## src/rtl/char_render_ctrl.sv

```systemverilog
// char_render_ctrl
//   Pixel pipeline controller for the 80x30 text console. It maps each VGA
//   pixel coordinate to a text-buffer address, fetches the ASCII code from a
//   synchronous-read buffer, and drives CharLUT with the glyph row and column.
//   It registers the final pixel with an optional blinking underline cursor,
//   and delays the sync and active strobes so that they line up with the pixel.
//
// Ports
//   clk, rst            : pixel clock and asynchronous active-high reset
//   hcount, vcount      : pixel coordinate from the timing generator
//   in_active           : visible-area flag
//   in_hsync, in_vsync  : active-low syncs
//   buf_raddr/buf_rdata : text-buffer read port (data follows one edge later)
//   lut_char/vidx/hidx  : CharLUT request
//   lut_lit             : CharLUT result (combinational)
//   cursor_en/col/row   : cursor control, sampled at stage 1
//   pix_on, out_*       : pixel and delayed strobes, 3 edges after input
module char_render_ctrl #(
    parameter int unsigned BLINK_FRAMES = 30
) (
    input  logic        clk,
    input  logic        rst,
    input  logic [9:0]  hcount,
    input  logic [9:0]  vcount,
    input  logic        in_active,
    input  logic        in_hsync,
    input  logic        in_vsync,
    output logic [11:0] buf_raddr,
    input  logic [7:0]  buf_rdata,
    output logic [7:0]  lut_char,
    output logic [3:0]  lut_vidx,
    output logic [2:0]  lut_hidx,
    input  logic        lut_lit,
    input  logic        cursor_en,
    input  logic [6:0]  cursor_col,
    input  logic [4:0]  cursor_row,
    output logic        pix_on,
    output logic        out_active,
    output logic        out_hsync,
    output logic        out_vsync
);

    localparam logic [7:0] BLINK_LAST = 8'(BLINK_FRAMES - 1);

    logic        v0;
    logic [6:0]  col;
    logic [4:0]  row;
    logic [11:0] addr;
    logic        cur0;
    logic        frame_start;

    // Stage 1
    logic [11:0] raddr_q, raddr_d;
    logic [3:0]  vidx1_q, vidx1_d;
    logic [2:0]  hidx1_q, hidx1_d;
    logic        v1_q, v1_d, cur1_q, cur1_d;
    logic        act1_q, act1_d, hs1_q, hs1_d, vs1_q, vs1_d;
    // Stage 2
    logic [3:0]  vidx2_q, vidx2_d;
    logic [2:0]  hidx2_q, hidx2_d;
    logic        v2_q, v2_d, cur2_q, cur2_d;
    logic        act2_q, act2_d, hs2_q, hs2_d, vs2_q, vs2_d;
    // Stage 3
    logic        pix_q, pix_d;
    logic        act3_q, act3_d, hs3_q, hs3_d, vs3_q, vs3_d;
    // Blink
    logic        vs_prev_q, vs_prev_d;
    logic [7:0]  frame_cnt_q, frame_cnt_d;
    logic        blink_q, blink_d;

    always_comb begin
        v0   = in_active && (hcount < 10'd640) && (vcount < 10'd480);
        col  = hcount[9:3];
        row  = vcount[8:4];
        // row*80 as row*64 + row*16, widened so 29*80+79 = 2399 fits
        addr = {1'b0, row, 6'b0} + {3'b0, row, 4'b0} + {5'b0, col};
        // Out-of-range cursor positions are rejected explicitly
        cur0 = cursor_en && (cursor_col < 7'd80) && (cursor_row < 5'd30)
               && (col == cursor_col) && (row == cursor_row);
        frame_start = vs_prev_q && !in_vsync;

        raddr_d = v0 ? addr : raddr_q;
        vidx1_d = vcount[3:0];
        hidx1_d = hcount[2:0];
        v1_d    = v0;
        cur1_d  = cur0;
        act1_d  = in_active;
        hs1_d   = in_hsync;
        vs1_d   = in_vsync;

        vidx2_d = vidx1_q;
        hidx2_d = hidx1_q;
        v2_d    = v1_q;
        cur2_d  = cur1_q;
        act2_d  = act1_q;
        hs2_d   = hs1_q;
        vs2_d   = vs1_q;

        // buf_rdata for this pixel arrives during stage 2, so lut_lit is
        // consumed here in the same cycle
        pix_d  = v2_q && (lut_lit || (cur2_q && blink_q && (vidx2_q >= 4'd14)));
        act3_d = act2_q;
        hs3_d  = hs2_q;
        vs3_d  = vs2_q;

        vs_prev_d   = in_vsync;
        frame_cnt_d = frame_cnt_q;
        blink_d     = blink_q;
        if (frame_start) begin
            if (frame_cnt_q == BLINK_LAST) begin
                frame_cnt_d = '0;
                blink_d     = !blink_q;
            end else begin
                frame_cnt_d = frame_cnt_q + 8'd1;
            end
        end
    end

    always_ff @(posedge clk or posedge rst) begin
        if (rst) begin
            raddr_q     <= '0;
            vidx1_q     <= '0;
            hidx1_q     <= '0;
            v1_q        <= 1'b0;
            cur1_q      <= 1'b0;
            act1_q      <= 1'b0;
            hs1_q       <= 1'b1;
            vs1_q       <= 1'b1;
            vidx2_q     <= '0;
            hidx2_q     <= '0;
            v2_q        <= 1'b0;
            cur2_q      <= 1'b0;
            act2_q      <= 1'b0;
            hs2_q       <= 1'b1;
            vs2_q       <= 1'b1;
            pix_q       <= 1'b0;
            act3_q      <= 1'b0;
            hs3_q       <= 1'b1;
            vs3_q       <= 1'b1;
            vs_prev_q   <= 1'b1;
            frame_cnt_q <= '0;
            blink_q     <= 1'b0;
        end else begin
            raddr_q     <= raddr_d;
            vidx1_q     <= vidx1_d;
            hidx1_q     <= hidx1_d;
            v1_q        <= v1_d;
            cur1_q      <= cur1_d;
            act1_q      <= act1_d;
            hs1_q       <= hs1_d;
            vs1_q       <= vs1_d;
            vidx2_q     <= vidx2_d;
            hidx2_q     <= hidx2_d;
            v2_q        <= v2_d;
            cur2_q      <= cur2_d;
            act2_q      <= act2_d;
            hs2_q       <= hs2_d;
            vs2_q       <= vs2_d;
            pix_q       <= pix_d;
            act3_q      <= act3_d;
            hs3_q       <= hs3_d;
            vs3_q       <= vs3_d;
            vs_prev_q   <= vs_prev_d;
            frame_cnt_q <= frame_cnt_d;
            blink_q     <= blink_d;
        end
    end

    assign buf_raddr  = raddr_q;
    assign lut_char   = buf_rdata;
    assign lut_vidx   = vidx2_q;
    assign lut_hidx   = hidx2_q;
    assign pix_on     = pix_q;
    assign out_active = act3_q;
    assign out_hsync  = hs3_q;
    assign out_vsync  = vs3_q;

endmodule
```

## config.mk

```make
export PLATFORM = asap7
export DESIGN_NAME = char_render_ctrl
export DESIGN_NICKNAME = d
export VERILOG_FILES = /design/src/rtl/char_render_ctrl.sv
export SDC_FILE = /design/constraint.sdc
export NUM_CORES = 1
export LEC_CHECK = 0
export BUFFER_PORTS_ARGS = -buffer_cell BUFx2_ASAP7_75t_R
export CAP_MARGIN = 10
export CORE_MARGIN = 1.2
export CORE_UTILIZATION = 50
export CORNER = BC
export DETAILED_ROUTE_END_ITERATION = 8
export HOLD_SLACK_MARGIN = 3.0
export PLACE_DENSITY = 0.78
export SYNTH_ARGS = -nofsm -noshare
export SYNTH_HDL_FRONTEND = slang
export SYNTH_SLANG_ARGS = --single-unit
```

## constraint.sdc

```tcl
# times in ps, capacitances in fF
create_clock -name clk -period 420 [get_ports clk]
set_input_delay 42 -clock clk [delete_from_list [all_inputs] [get_ports clk]]
set_output_delay 42 -clock clk [all_outputs]
set_load 0.5 [all_outputs]
```

Word level (Yosys, flattened, before mapping) --
Cells that the tools add are included.
Storage, ports and cells: flip-flop bits (word level) 49, bits of input ports 47, word-level logic and storage cells 47
Operators by class: $lt $le $gt $ge 5, reduce and logical (&&, ||, !) cells 14, $add $sub $neg 3, mux-type cells 1, equality and inequality tests 3
Operator list (number):
- $add A11 B9 Y12 | 1
- $add A12 B7 Y12 | 1
- $logic_and A1 B1 Y1 | 10
- $lt A10 B10 Y1 const B | 1
- $lt A10 B9 Y1 const B | 1
- $add A8 B1 Y8 const B | 1
- $eq A8 B5 Y1 const B | 1
- $mux W8 | 1
- $eq A7 B7 Y1 | 1
- $lt A7 B7 Y1 const B | 1
- $eq A5 B5 Y1 | 1
- $lt A5 B5 Y1 const B | 1
- $ge A4 B4 Y1 const B | 1
- $logic_not A1 Y1 | 2
- $reduce_and A2 Y1 | 1
- $logic_or A1 B1 Y1 | 1

Logic depth before layout (Yosys ltp) --
Gate-level depths: netlist of run 1.
depth after elaboration 5, mapped depth 10, depth with buffers taken out 9

Least setup slack after synthesis of run 1 --
Ideal clock, no wire load.
path kind in2reg, start point input vcount[6], end point register raddr_q[9], in the netlist buf_raddr[9], data required time 414.8 ps, stages 10, path slack 144.8 ps, path buffers 1, data arrival time 270.0 ps, library setup time 5.2 ps, cell sequence BUFx6f > INVx1 > FAx1 > FAx1 > INVx1 > MAJx2 > MAJx2 > AO32x1 > AO21x1 > OA21x2
On the way: longest elaborated chain between the ends 2
RTL lines:
- start: declaration | RTL line 24 | input logic [9:0] vcount,
- $add A11 B9 Y12 or $lt A10 B9 Y1 (tied branches) | RTL line 76, 72
- $add A12 B7 Y12 or $logic_and A1 B1 Y1 (tied branches) | RTL line 76, 72
- end signal: assignment | RTL line 144 | raddr_q <= raddr_d;
- end: declaration | RTL line 53 | logic [11:0] raddr_q, raddr_d;
Parallel ways exist; a longest one is shown, timed or not. A chain may end at the register's enable or synchronous reset.

Final worst setup path of run 1 --
Same ends and word-level chain as after synthesis.

==> parameters.txt, run 1 <==
Parameter                              Value

Clock tree
  Number of resized instances in the post-cts repair step    0
  Clk sinks    49
  Post-CTS clock slew at the launch and capture registers of the worst setup and hold paths    33 ps
  Number of clock buffers inserted by TritonCTS    5
  Number of levels in the clock H-tree    2
  Cell at the root of the clock tree    BUFx2
  Post-CTS setup repair buffer count    0
  CTS Buffer Depth    2
  CTS tree    built
  Number of buffers inserted for hold repair after clock tree synthesis    10
  Clock latency on the worst-skew pair    roughly 41 ps

Min path
  Worst hold-check path type    input pin to flop
  Worst min-delay path startpoint    vcount[1]
  Worst Hold Endpoint    vidx1_q[1]$_DFF_PP0_
  Instance count along the most critical hold path    2

Critical path
  Required time worst endpoint    460 ps
  Category of the worst setup path capture point    flop
  Maximum fanout encountered on the critical timing path    9
  Terminus of the critical flop-to-flop path    frame_cnt_q[7]$_DFFE_PP0P_
  Arrival time of data at the critical path endpoint    322 ps
  Logic depth of the worst register-to-register path    5
  Startpoint types    input pin
  Category of the critical setup timing path    input pin to flop
  FF-to-FF Start    vs_prev_q$_DFF_PP1_
  R2R Setup Slk    213 ps

Synth
  Most area-consuming cells after synthesis    DFFASRHQNx1 53%, INVx1 7.1%, XOR2x2 4.6%, OA21x2 3.8%, XNOR2x2 2.7%
  Most common cell in the synthesized netlist    INVx1
  Synthesized netlist cell count    231
  Synthesis Warnings    1
  Synthesized area divided by synthesized cell count    0.152 sq um
  Most numerous cell types in the synthesized netlist    57 x INVx1, 49 x DFFASRHQNx1, 13 x OA21x2, 10 x BUFx2, 10 x XOR2x2
  Flops & latches, synth    49
  Cell type with the largest total area after synthesis    DFFASRHQNx1
  Part of the Yosys area used for sequential elements    52.8%
  Count of unique library cells instantiated by Yosys    35
  Yosys top cell area share    52.8%
  Async SR Flop Fraction    between 90% and 100%
  Top flip-flop cell by instance count after synthesis    DFFASRHQNx1
  Post-synthesis cell area    between 30 and 40 sq um

Global routing
  GRT Residual Overflow    0
  Maximum number of pins on one net before global-route repair    34
  First-pass GRT wire length    984 um
  Total Routing Usage GR    6.53%
  Via count of the first global-routing pass    2193

STA
  Number of pins exceeding their max-slew limit in the final report    0
  Final setup violation count    0
  Slew at the pin closest to its max-slew limit    around 210 ps
  Final critical delay including setup and external delays    282 ps
  Final total negative setup slack    0 ps
  Clock Skew    3.87 ps
  Fraction of the cycle the final worst path needs    67.1%
  Final worst setup slack    approximately 140 ps
  RSZ-0062 raised after global routing    no
  Timing-limited maximum frequency    3550 MHz
  Final hold violations    0
  Worst max-slew margin expressed relative to the limit    roughly a third

Power
  Power after layout    0.412 mW
  Ratio of total power to cell area    9480 nW/um^2
  IR drop worst, VDD    between 2 and 2.5 mV
  Static leakage    20.1 nW

Routing
  Wire length on M4    78 um
  WL/cell    between 1 and 1.5 um
  Via Count    2287
  ANT nets after route    0
  Amount of wire on M3 after detailed routing    approximately 290 um
  Sum of routed wire length over all layers    586 um
  DR pass1 iterations    3
  Drt initial violations    45
  Number of DRC violations after detailed routing    0
  Detail-routed via count per cell    5.66
  Routed length on M2    186 um

Floorplan
  Rows    30
  IO Count    ~80
  Die area    around 120 sq um
  Height of the die    10.8 um
  Width of the die    10.8 um
  Core Footprint    between 60 and 70 sq um
  Starting Density    52.3%

Placed design
  PortBufs    61
  DP Cell Count    386
  Placer's final routability congestion estimate    between 0.5 and 0.6
  Detailed placement HPWL    487 um
  Pre-CTS worst setup slack    roughly 94 ps

Job
  Count of max-cap constraint violations    0

Layout
  P&R area growth vs syn    23.4%
  Number of nets in the layout    392
  # diodes    0
  Number of cells in the finished layout apart from fillers    404
  Fraction of final layout cells with drive strength greater than 1    39.2%
  Final Util    64.5%

Outcome
  Status    finished clean
[flip-flops by register name, summed over array words and instances (netlist names), 3 cells and up]
name	cells
buf_raddr	12
frame_cnt_q	8
lut_vidx	4
vidx1_q	4
hidx1_q	3
lut_hidx	3
[metrics by stage]
step | hold WS (ps) | cell area [sq um]
after floorplan | 30.8 | 37.3
after global placement | 30.9 | 42.0
after detailed placement | 31.1 | 42.0
after CTS | 7.21 | 43.4
after global routing | 5.53 | 43.4
final | 8.26 | 43.4
[where the power goes]
part / total [mW] / switching, mW / internal [mW]
Clock: 0.0863 / 0.0562 / 0.0301
Sequential: 0.208 / 0.0229 / 0.185
Combinational: 0.118 / 0.0510 / 0.0669
Total: 0.412 / 0.130 / 0.282
[area by class of cell]
cell class | instances | area (sq um)
fill | 382 | 23.9
sequential | 49 | 18.6
multi-input combinational | 108 | 12.5
timing repair buffer | 72 | 5.26
inverter | 58 | 2.55
tie | 49 | 2.14
tap | 60 | 1.75
clock buffer | 6 | 0.539
clock inverter | 2 | 0.160
[critical path: stages]
cell and delay (ps):
BUFx2 19, INVx1 18, FAx1 87, FAx1 35, INVx1 21, MAJx2 26, MAJx2 19, AO32x1 21
AO21x1 16, OA21x2 16
[worst max-delay path by stage]
stage / start / slack (ps) / to / depth (start not counted)
after floorplan: vcount[6] / 145 / buf_raddr[9]$_DFFE_PP0P_ / 10
after global placement: vcount[6] / 100 / buf_raddr[9]$_DFFE_PP0P_ / 10
after detailed placement: vcount[6] / 94 / buf_raddr[9]$_DFFE_PP0P_ / 10
after CTS: vcount[6] / 139 / buf_raddr[9]$_DFFE_PP0P_ / 10
after global routing: vcount[6] / 129 / buf_raddr[9]$_DFFE_PP0P_ / 10
final: vcount[6] / 138 / buf_raddr[9]$_DFFE_PP0P_ / 10
[cell usage in the layout, fill, tap and decap left out, types with 2 or more instances in the layout]
cell type / Yosys / routed
AND2x2: 8 / 8
NAND2x1: 4 / 4
OA21x2: 13 / 13
XNOR2x2: 6 / 6
OR4x1: 5 / 5
MAJx2: 2 / 2
OAI22x1: 2 / 2
XOR2x2: 10 / 10
FAx1: 2 / 2
DFFASRHQNx1: 49 / 49
AOI21x1: 3 / 3
TIEHIx1: 1 / 49
AO221x1: 3 / 3
AND4x1: 2 / 2
NOR2x1: 4 / 4
OR5x1: 2 / 2
AO32x1: 2 / 2
AND3x1: 3 / 3
AO21x1: 6 / 6
OAI21x1: 7 / 7
OA211x2: 2 / 2
INVx1: 57 / 57
BUFx2: 10 / 76
OR3x1: 6 / 6
OR2x2: 7 / 7
AND2x4: 3 / 3
[routing by layer]
layer  GRT usage, %  part of all wire, %  vias up
M1                -                    -      881
M2             12.8                   32     1228
M3             13.5                   49      131
M4             3.01                   13       43
M5             2.54                  5.5        4
M6            0.113                    0        0
M7                0                    0        -
[logic make-up after synthesis]
kind of cell	after synthesis	synth area share, %
compound gates	41	13.2
xor+xnor	16	7.29
fa+ha+maj	4	1.91
buf+inv	73	11.7
flops	49	52.8
other cells	1	0.124
simple gates	47	13.0
No activity file was read; power rests on OpenSTA's default activity.
==> run 2: changes to the inputs <==
--- a/config.mk
+++ b/config.mk
@@ -5,6 +5,7 @@
 export SDC_FILE = /design/constraint.sdc
 export NUM_CORES = 1
 export LEC_CHECK = 0
+export ABC_AREA = 1
 export BUFFER_PORTS_ARGS = -buffer_cell BUFx2_ASAP7_75t_R
 export CAP_MARGIN = 10
 export CORE_MARGIN = 1.2
==> constraint.sdc (replaced) <==
# times in ps, capacitances in fF
create_clock -name clk -period 290 [get_ports clk]
set_input_delay 29 -clock clk [delete_from_list [all_inputs] [get_ports clk]]
set_output_delay 29 -clock clk [all_outputs]
set_load 0.5 [all_outputs]
==> run 2 against run 1 <==
Against the previous run: setup slack got worse by 56 ps; clock-buffer cell count down 1; first-iteration DRC count rose by 33%; critical endpoint unchanged; power rose by 51%; synthesized area did not move; largest cell class unchanged.
==> parameters.txt, run 2 <==
Parameter                              Value

Synth
  Synthesis Warnings    1 (unchanged)
  Most common cell in the synthesized netlist    INVx1
  Flops & latches, synth    49 (unchanged)
  Count of unique library cells instantiated by Yosys    29 (-17%)
  Async SR Flop Fraction    100% (unchanged)
  Synthesized area divided by synthesized cell count    0.147 sq um (-3.8%)
  Synthesized netlist cell count    240 (+3.9%)
  Post-synthesis cell area    35.2 sq um (unchanged)
  Cell type with the largest total area after synthesis    DFFASRHQNx1
  Most area-consuming cells after synthesis    DFFASRHQNx1 53%, INVx1 8.2%, XOR2x2 4.6%, NOR2x1 4.5%, NAND2x1 3.0%
  Part of the Yosys area used for sequential elements    52.8% (unchanged)
  Top flip-flop cell by instance count after synthesis    DFFASRHQNx1
  Most numerous cell types in the synthesized netlist    66 x INVx1, 49 x DFFASRHQNx1, 18 x NOR2x1, 12 x NAND2x1
  Yosys top cell area share    52.8% (unchanged)

Power
  Internal power summed over all cells    0.409 mW (+45%)
  Clock power share    20.6% (-0.4 points)
  Switching share of total power    34.2% (+2.6 points)
  Power after layout    0.622 mW (+51%)
  Ratio of total power to cell area    13600 nW/um^2 (+43%)
  IR drop worst, VDD    2.91 mV (+34%)
  Static leakage    20.5 nW (+1.9%)
  Sequential fraction of design power    46.7% (-3.7 points)
  Comb pwr share    32.7% (+4.1 points)
  P_sw    0.213 mW (+64%)

STA
  Worst max-slew margin expressed relative to the limit    46.5% (+13 points)
  Worst-case hold slack    5.34 ps (-2.92 ps)
  Final worst setup slack    82.5 ps (-55.7 ps)
  Number of pins exceeding their max-slew limit in the final report    0 (unchanged)
  Final setup violation count    0 (unchanged)
  Clock Skew    5.17 ps (+1.30 ps)
  Timing-limited maximum frequency    4820 MHz
  Slew at the pin closest to its max-slew limit    171 ps (-41.6 ps)
  RSZ-0062 raised after global routing    no
  Fraction of the cycle the final worst path needs    71.6%
  Final critical delay including setup and external delays    208 ps
  Final total negative setup slack    0 ps (unchanged)
  Final hold violations    0 (unchanged)

Routing
  Sum of routed wire length over all layers    560 um (-4.4%)
  Wire length on M4    63 um (-19%)
  Number of DRC violations after detailed routing    0 (unchanged)
  WL/cell    1.28 um (-12%)
  ANT nets after route    0 (unchanged)
  DR pass1 iterations    3 (unchanged)
  Routed length on M2    185 um (-0.54%)
  Detail-routed via count per cell    5.21 (-8.0%)
  Amount of wire on M3 after detailed routing    279 um (-3.1%)
  Via Count    2282 (-0.22%)
  Drt initial violations    60 (+33%)

Clock tree
  CTS tree    built
  Number of resized instances in the post-cts repair step    0 (unchanged)
  Number of levels in the clock H-tree    2 (unchanged)
  Number of clock buffers inserted by TritonCTS    5 (unchanged)
  CTS Buffer Depth    2 (unchanged)
  Clk sinks    49 (unchanged)
  Cell at the root of the clock tree    BUFx2
  Post-CTS clock slew at the launch and capture registers of the worst setup and hold paths    35 ps (+3 ps)
  Clock latency on the worst-skew pair    44 ps (+2 ps)

Critical path
  Largest stage delay on the critical path    72 ps (-14 ps)
  Maximum fanout encountered on the critical timing path    3 (-6)
  Category of the critical setup timing path    input pin to flop
  Critical path cell sequence    BUFx2 -> INVx1 -> FAx1 -> FAx1 -> INVx1 -> NAND3x1 -> AOI21x1 -> XOR2x2 -> OAI21x1
  Startpoint types    input pin
  Category of the worst setup path capture point    flop
  Cell with the largest stage delay on the worst path    FAx1
  Required time worst endpoint    318 ps (-141 ps)
  Buffers plus inverters on the worst setup path    3 (unchanged)
  Largest delay contributor family on the critical path    adder cells
  Arrival time of data at the critical path endpoint    236 ps (-86 ps)

Layout
  Fraction of final layout cells with drive strength greater than 1    36.0% (-3.3 points)
  Most frequent cells in the layout    97 x BUFx2, 66 x INVx1, 49 x DFFASRHQNx1, 49 x TIEHIx1, 18 x NOR2x1
  Number of flip-flops under the largest register name    12 (unchanged)
  # diodes    0 (unchanged)
  P&R area growth vs syn    30.0%
  Most common cell after layout, fill and taps aside    BUFx2
  Post-layout instance area    45.8 sq um (+5.3%)
  Number of nets in the layout    426 (+8.7%)

Job
  Count of max-cap constraint violations    0 (unchanged)

Placed design
  Pre-CTS worst setup slack    37.0 ps (-56.6 ps)
  Placer's final routability congestion estimate    0.559 (+0.34%)
  Detailed placement HPWL    454 um (-6.8%)
  Standard cell area after detailed placement    42.6 sq um (+1.4%)
  PortBufs    61 (unchanged)

Global routing
  Maximum number of pins on one net before global-route repair    27 (-21%)
  Total Routing Usage GR    6.29% (-0.24 points)
  GRT Residual Overflow    0 (unchanged)
  First-pass GRT wire length    937 um (-4.8%)
  Via count of the first global-routing pass    2204 (+0.50%)

Floorplan
  Core Footprint    67.4 sq um (unchanged)
  Width of the die    10.8 um (unchanged)
  Die area    116 sq um (unchanged)
  Height of the die    10.8 um (unchanged)
  Starting Density    52.3% (unchanged)
  Rows    30 (unchanged)
  IO Count    78 (unchanged)

Min path
  Worst hold-check path type    input pin to flop

Outcome
  Status    finished clean
[run 2: logic make-up (layout without fill, tap and decap cells)]
family	Yosys count	after routing	synth area share [%]
XOR/XNOR	16	16	7.33
AND/OR/NAND/NOR	55	55	15.1
flip-flops	49	49	52.8
other	1	49	0.124
adder cells (fa/ha/maj)	2	2	1.16
buffers and inverters	80	170	11.7
AO/OA/AOI/OAI	37	37	11.8
[run 2: power groups by stage]
stage          Combinational, mW  Clock, mW  Sequential [mW]
2_1_floorplan              0.154          0            0.295
3_3_place_gp               0.193          0            0.297
3_5_place_dp               0.194          0            0.298
4_1_cts                    0.202      0.130            0.291
5_1_grt                    0.214      0.137            0.293
6_report                   0.203      0.128            0.291
[run 2: per-stage QoR]
step | utilization (%) | instances
floorplan | - | 288
global placement | 63.2 | 399
detailed placement | 63.2 | 399
CTS | 67.3 | 432
global route | 67.9 | 438
finish | 67.9 | 438
[run 2: final timing paths]
check	depth (start not counted)	endpoint	slack, ps	start
max	9	buf_raddr[9]$_DFFE_PP0P_	82	vcount[6]
min	3	hidx1_q[0]$_DFF_PP0_	5	hcount[0]
max reg2reg	6	frame_cnt_q[7]$_DFFE_PP0P_	114	frame_cnt_q[3]$_DFFE_PP0P_
min reg2reg	1	cur2_q$_DFF_PP0_	29	cur1_q$_DFF_PP0_
max in group asynchronous	3	buf_raddr[0]$_DFFE_PP0P_	193	rst
min in group asynchronous	2	frame_cnt_q[7]$_DFFE_PP0P_	19	rst
[run 2: what timing repair did]
action                    4_1_cts  5_1_grt
setup buffers                   0        0
hold endpoints to repair       15        6
hold buffers                   25        6
[run 2: cell type report]
type,count,area (sq um)
timing repair buffer,94,6.88
clock inverter,3,0.554
clock buffer,5,0.365
multi-input combinational,110,12.5
tap,60,1.75
fill,381,21.6
tie,49,2.14
sequential,49,18.6
inverter,68,3.03
[run 2: per-layer routing]
metal	global-route usage [%]	up-vias	part of all wire (%)
M2	12.0	1190	33
M6	0.169	0	0
M7	0	-	0
M1	-	928	-
M3	13.1	119	50
M5	2.28	6	5.4
M4	3.26	39	11
[run 2: worst min-delay path: stages]
cell and delay (ps):
BUFx2 10, BUFx2 12, BUFx2 12
==> run 3: changes to the inputs <==
--- a/config.mk
+++ b/config.mk
@@ -5,7 +5,7 @@
 export SDC_FILE = /design/constraint.sdc
 export NUM_CORES = 1
 export LEC_CHECK = 0
-export ABC_AREA = 1
+export ABC_AREA = 0
 export BUFFER_PORTS_ARGS = -buffer_cell BUFx2_ASAP7_75t_R
 export CAP_MARGIN = 10
 export CORE_MARGIN = 1.2
==> constraint.sdc (replaced) <==
# times in ps, capacitances in fF
create_clock -name clk -period 200 [get_ports clk]
set_input_delay 20 -clock clk [delete_from_list [all_inputs] [get_ports clk]]
set_output_delay 20 -clock clk [all_outputs]
set_load 0.5 [all_outputs]
==> run 3 against run 2 <==
Against the previous run: via count is 5.3% higher; register-to-register slack worse by 110 ps; critical endpoint unchanged; routed wire length is 13% higher; sequential share of layout area shrank 1.7 points; non-clock buffer count up 29; global-route usage increased by 0.75 points; flip-flop and latch count unchanged; power up 43%.
==> parameters.txt, run 3 (same netlist as run 1, synthesis figures left out) <==
Parameter                              Value

Outcome
  Status    finished clean

Placed design
  DP Cell Count    406 (+1.8%)
  PortBufs    61 (unchanged)
  Placer's final routability congestion estimate    0.575 (+2.9%)
  Pre-CTS worst setup slack    -48.9 ps (-85.9 ps)
  Detailed placement HPWL    495 um (+8.9%)

Global routing
  GRT Residual Overflow    0 (unchanged)
  Total Routing Usage GR    7.04% (+0.75 points)
  Maximum number of pins on one net before global-route repair    50 (+85%)
  First-pass GRT wire length    1060 um (+13%)
  Via count of the first global-routing pass    2414 (+9.5%)

Layout
  Fraction of final layout cells with drive strength greater than 1    47.8% (+12 points)
  Filler instances    334 (-12%)
  Number of nets in the layout    443 (+4.0%)
  Most frequent cells in the layout    100 x BUFx2, 54 x INVx1, 49 x DFFASRHQNx1, 49 x TIEHIx1, 24 x BUFx3
  Most common cell after layout, fill and taps aside    BUFx2
  Number of cells in the finished layout apart from fillers    455 (+3.9%)
  # diodes    0 (unchanged)
  P&R area growth vs syn    35.7%
  Number of flip-flops under the largest register name    12 (unchanged)

Critical path
  Logic depth of the worst register-to-register path    5 (-1)
  Category of the worst setup path capture point    flop
  Cell with the largest stage delay on the worst path    FAx1
  Critical path cell sequence    BUFx4f -> INVx3 -> FAx1 -> BUFx3 -> FAx1 -> INVx1 -> MAJx2 -> MAJx2 -> AO32x1 -> AO21x1 -> OA21x2
  Startpoint types    input pin
  Category of the critical setup timing path    input pin to flop
  Largest stage delay on the critical path    45 ps (-28 ps)
  Required time worst endpoint    240 ps (-78 ps)
  Maximum fanout encountered on the critical timing path    5 (+2)
  Arrival time of data at the critical path endpoint    233 ps (-3 ps)

Power
  Static leakage    23.4 nW (+14%)
  Ratio of total power to cell area    18600 nW/um^2 (+37%)
  Power after layout    0.889 mW (+43%)
  IR drop worst, VDD    4.66 mV (+60%)

Clock tree
  Number of clock buffers inserted by TritonCTS    5 (unchanged)
  Post-CTS clock slew at the launch and capture registers of the worst setup and hold paths    34 ps (about the same)
  Clk sinks    49 (unchanged)
  Cell at the root of the clock tree    BUFx2
  CTS Buffer Depth    2 (unchanged)
  Number of levels in the clock H-tree    2 (unchanged)
  CTS tree    built
  Clock latency on the worst-skew pair    42 ps (about the same)

Routing
  Drt initial violations    57 (-5.0%)
  Number of DRC violations after detailed routing    0 (unchanged)
  Detail-routed via count per cell    5.28 (+1.3%)
  ANT nets after route    0 (unchanged)
  WL/cell    1.39 um (+8.6%)
  DR pass1 iterations    4 (+1)
  Sum of routed wire length over all layers    632 um (+13%)
  Via Count    2402 (+5.3%)

Min path
  Worst hold-check path type    input pin to async pin

Floorplan
  Starting Density    52.3% (unchanged)
  Die area    116 sq um (unchanged)
  Height of the die    10.8 um (unchanged)
  Width of the die    10.8 um (unchanged)
  IO Count    78 (unchanged)
  Core Footprint    67.4 sq um (unchanged)
  Rows    30 (unchanged)

STA
  Number of pins exceeding their max-slew limit in the final report    0 (unchanged)
  Fraction of the cycle the final worst path needs    between 90 and 100%
  Final critical delay including setup and external delays    roughly 190 ps
  Worst max-slew margin expressed relative to the limit    77.3% (+31 points)
  Final setup violation count    0 (unchanged)
  Final hold violations    0 (unchanged)
  Final worst setup slack    7.85 ps (-74.6 ps)
  Clock Skew    4.26 ps (-0.911 ps)
  Slew at the pin closest to its max-slew limit    72.6 ps (-98.7 ps)
  Timing-limited maximum frequency    5200 MHz

Job
  Count of max-cap constraint violations    0 (unchanged)
-- run 3: final timing paths --
check	startpoint	endpoint	slack, ps
setup / recovery	vcount[4]	buf_raddr[9]$_DFFE_PP0P_	8
hold / removal	rst	pix_on$_DFF_PP0_	5
setup reg to reg	vs_prev_q$_DFF_PP1_	frame_cnt_q[7]$_DFFE_PP0P_	8
hold reg to reg	act2_q$_DFF_PP0_	out_active$_DFF_PP0_	27
max in group asynchronous	rst	hs2_q$_DFF_PP1_	152
min in group clk	hcount[5]	buf_raddr[2]$_DFFE_PP0P_	8
-- run 3: stage by stage --
step	hold slack, ps	instance area, sq um	setup TNS [ps]	util [%]
6_report	5.05	47.7	0	70.9
5_1_grt	3.07	47.7	-0.0724	70.9
4_1_cts	3.36	47.2	0	70.0
3_5_place_dp	21.1	43.9	-164	65.2
3_3_place_gp	21.1	43.9	-143	65.2
2_1_floorplan	10.0	37.5	-111	-
-- run 3: final cells by class --
cell class / count / area, sq um / share of cell area [%]
tie cells: 49 / 2.14 / 4.49
inverters: 58 / 2.65 / 5.56
multi-input cells: 108 / 12.5 / 26.1
well taps: 60 / 1.75 / 3.66
clock buffers: 5 / 0.365 / 0.763
repair buffers: 123 / 9.55 / 20.0
clock inverters: 3 / 0.262 / 0.550
flip-flops and latches: 49 / 18.6 / 38.9
-- run 3: per-layer routing --
metal / vias to the layer above / wire length, um / global-route usage, %
M1: 983 / - / -
M2: 1264 / 199 / 13.4
M3: 113 / 332 / 15.2
M4: 42 / 67 / 2.91
M5: 0 / 33 / 2.72
M6: 0 / 0 / 0
M7: - / 0 / 0
-- run 3: power breakdown --
part | switching [mW] | internal, mW | total (mW)
Sequential | 0.0432 | 0.387 | 0.431
Combinational | 0.119 | 0.170 | 0.289
Clock | 0.123 | 0.0455 | 0.169
Total | 0.286 | 0.603 | 0.889
-- run 3: repair_timing --
| item | in CTS | in global routing |
|---|---|---|
| resized for setup | 0 | 8 |
| setup endpoints to repair | 1 | 2 |
| hold endpoints to repair | 58 | 1 |
| hold buffers | 36 | 1 |
| setup buffers | 0 | 4 |
| pin swaps | 2 | 4 |
-- run 3: worst max-delay path, delay by kind of cell --
family                     cells  cell delay (ps)
adders and majority gates      4              105
buffers and inverters          4               53
AOI/OAI and AO/OA              3               53
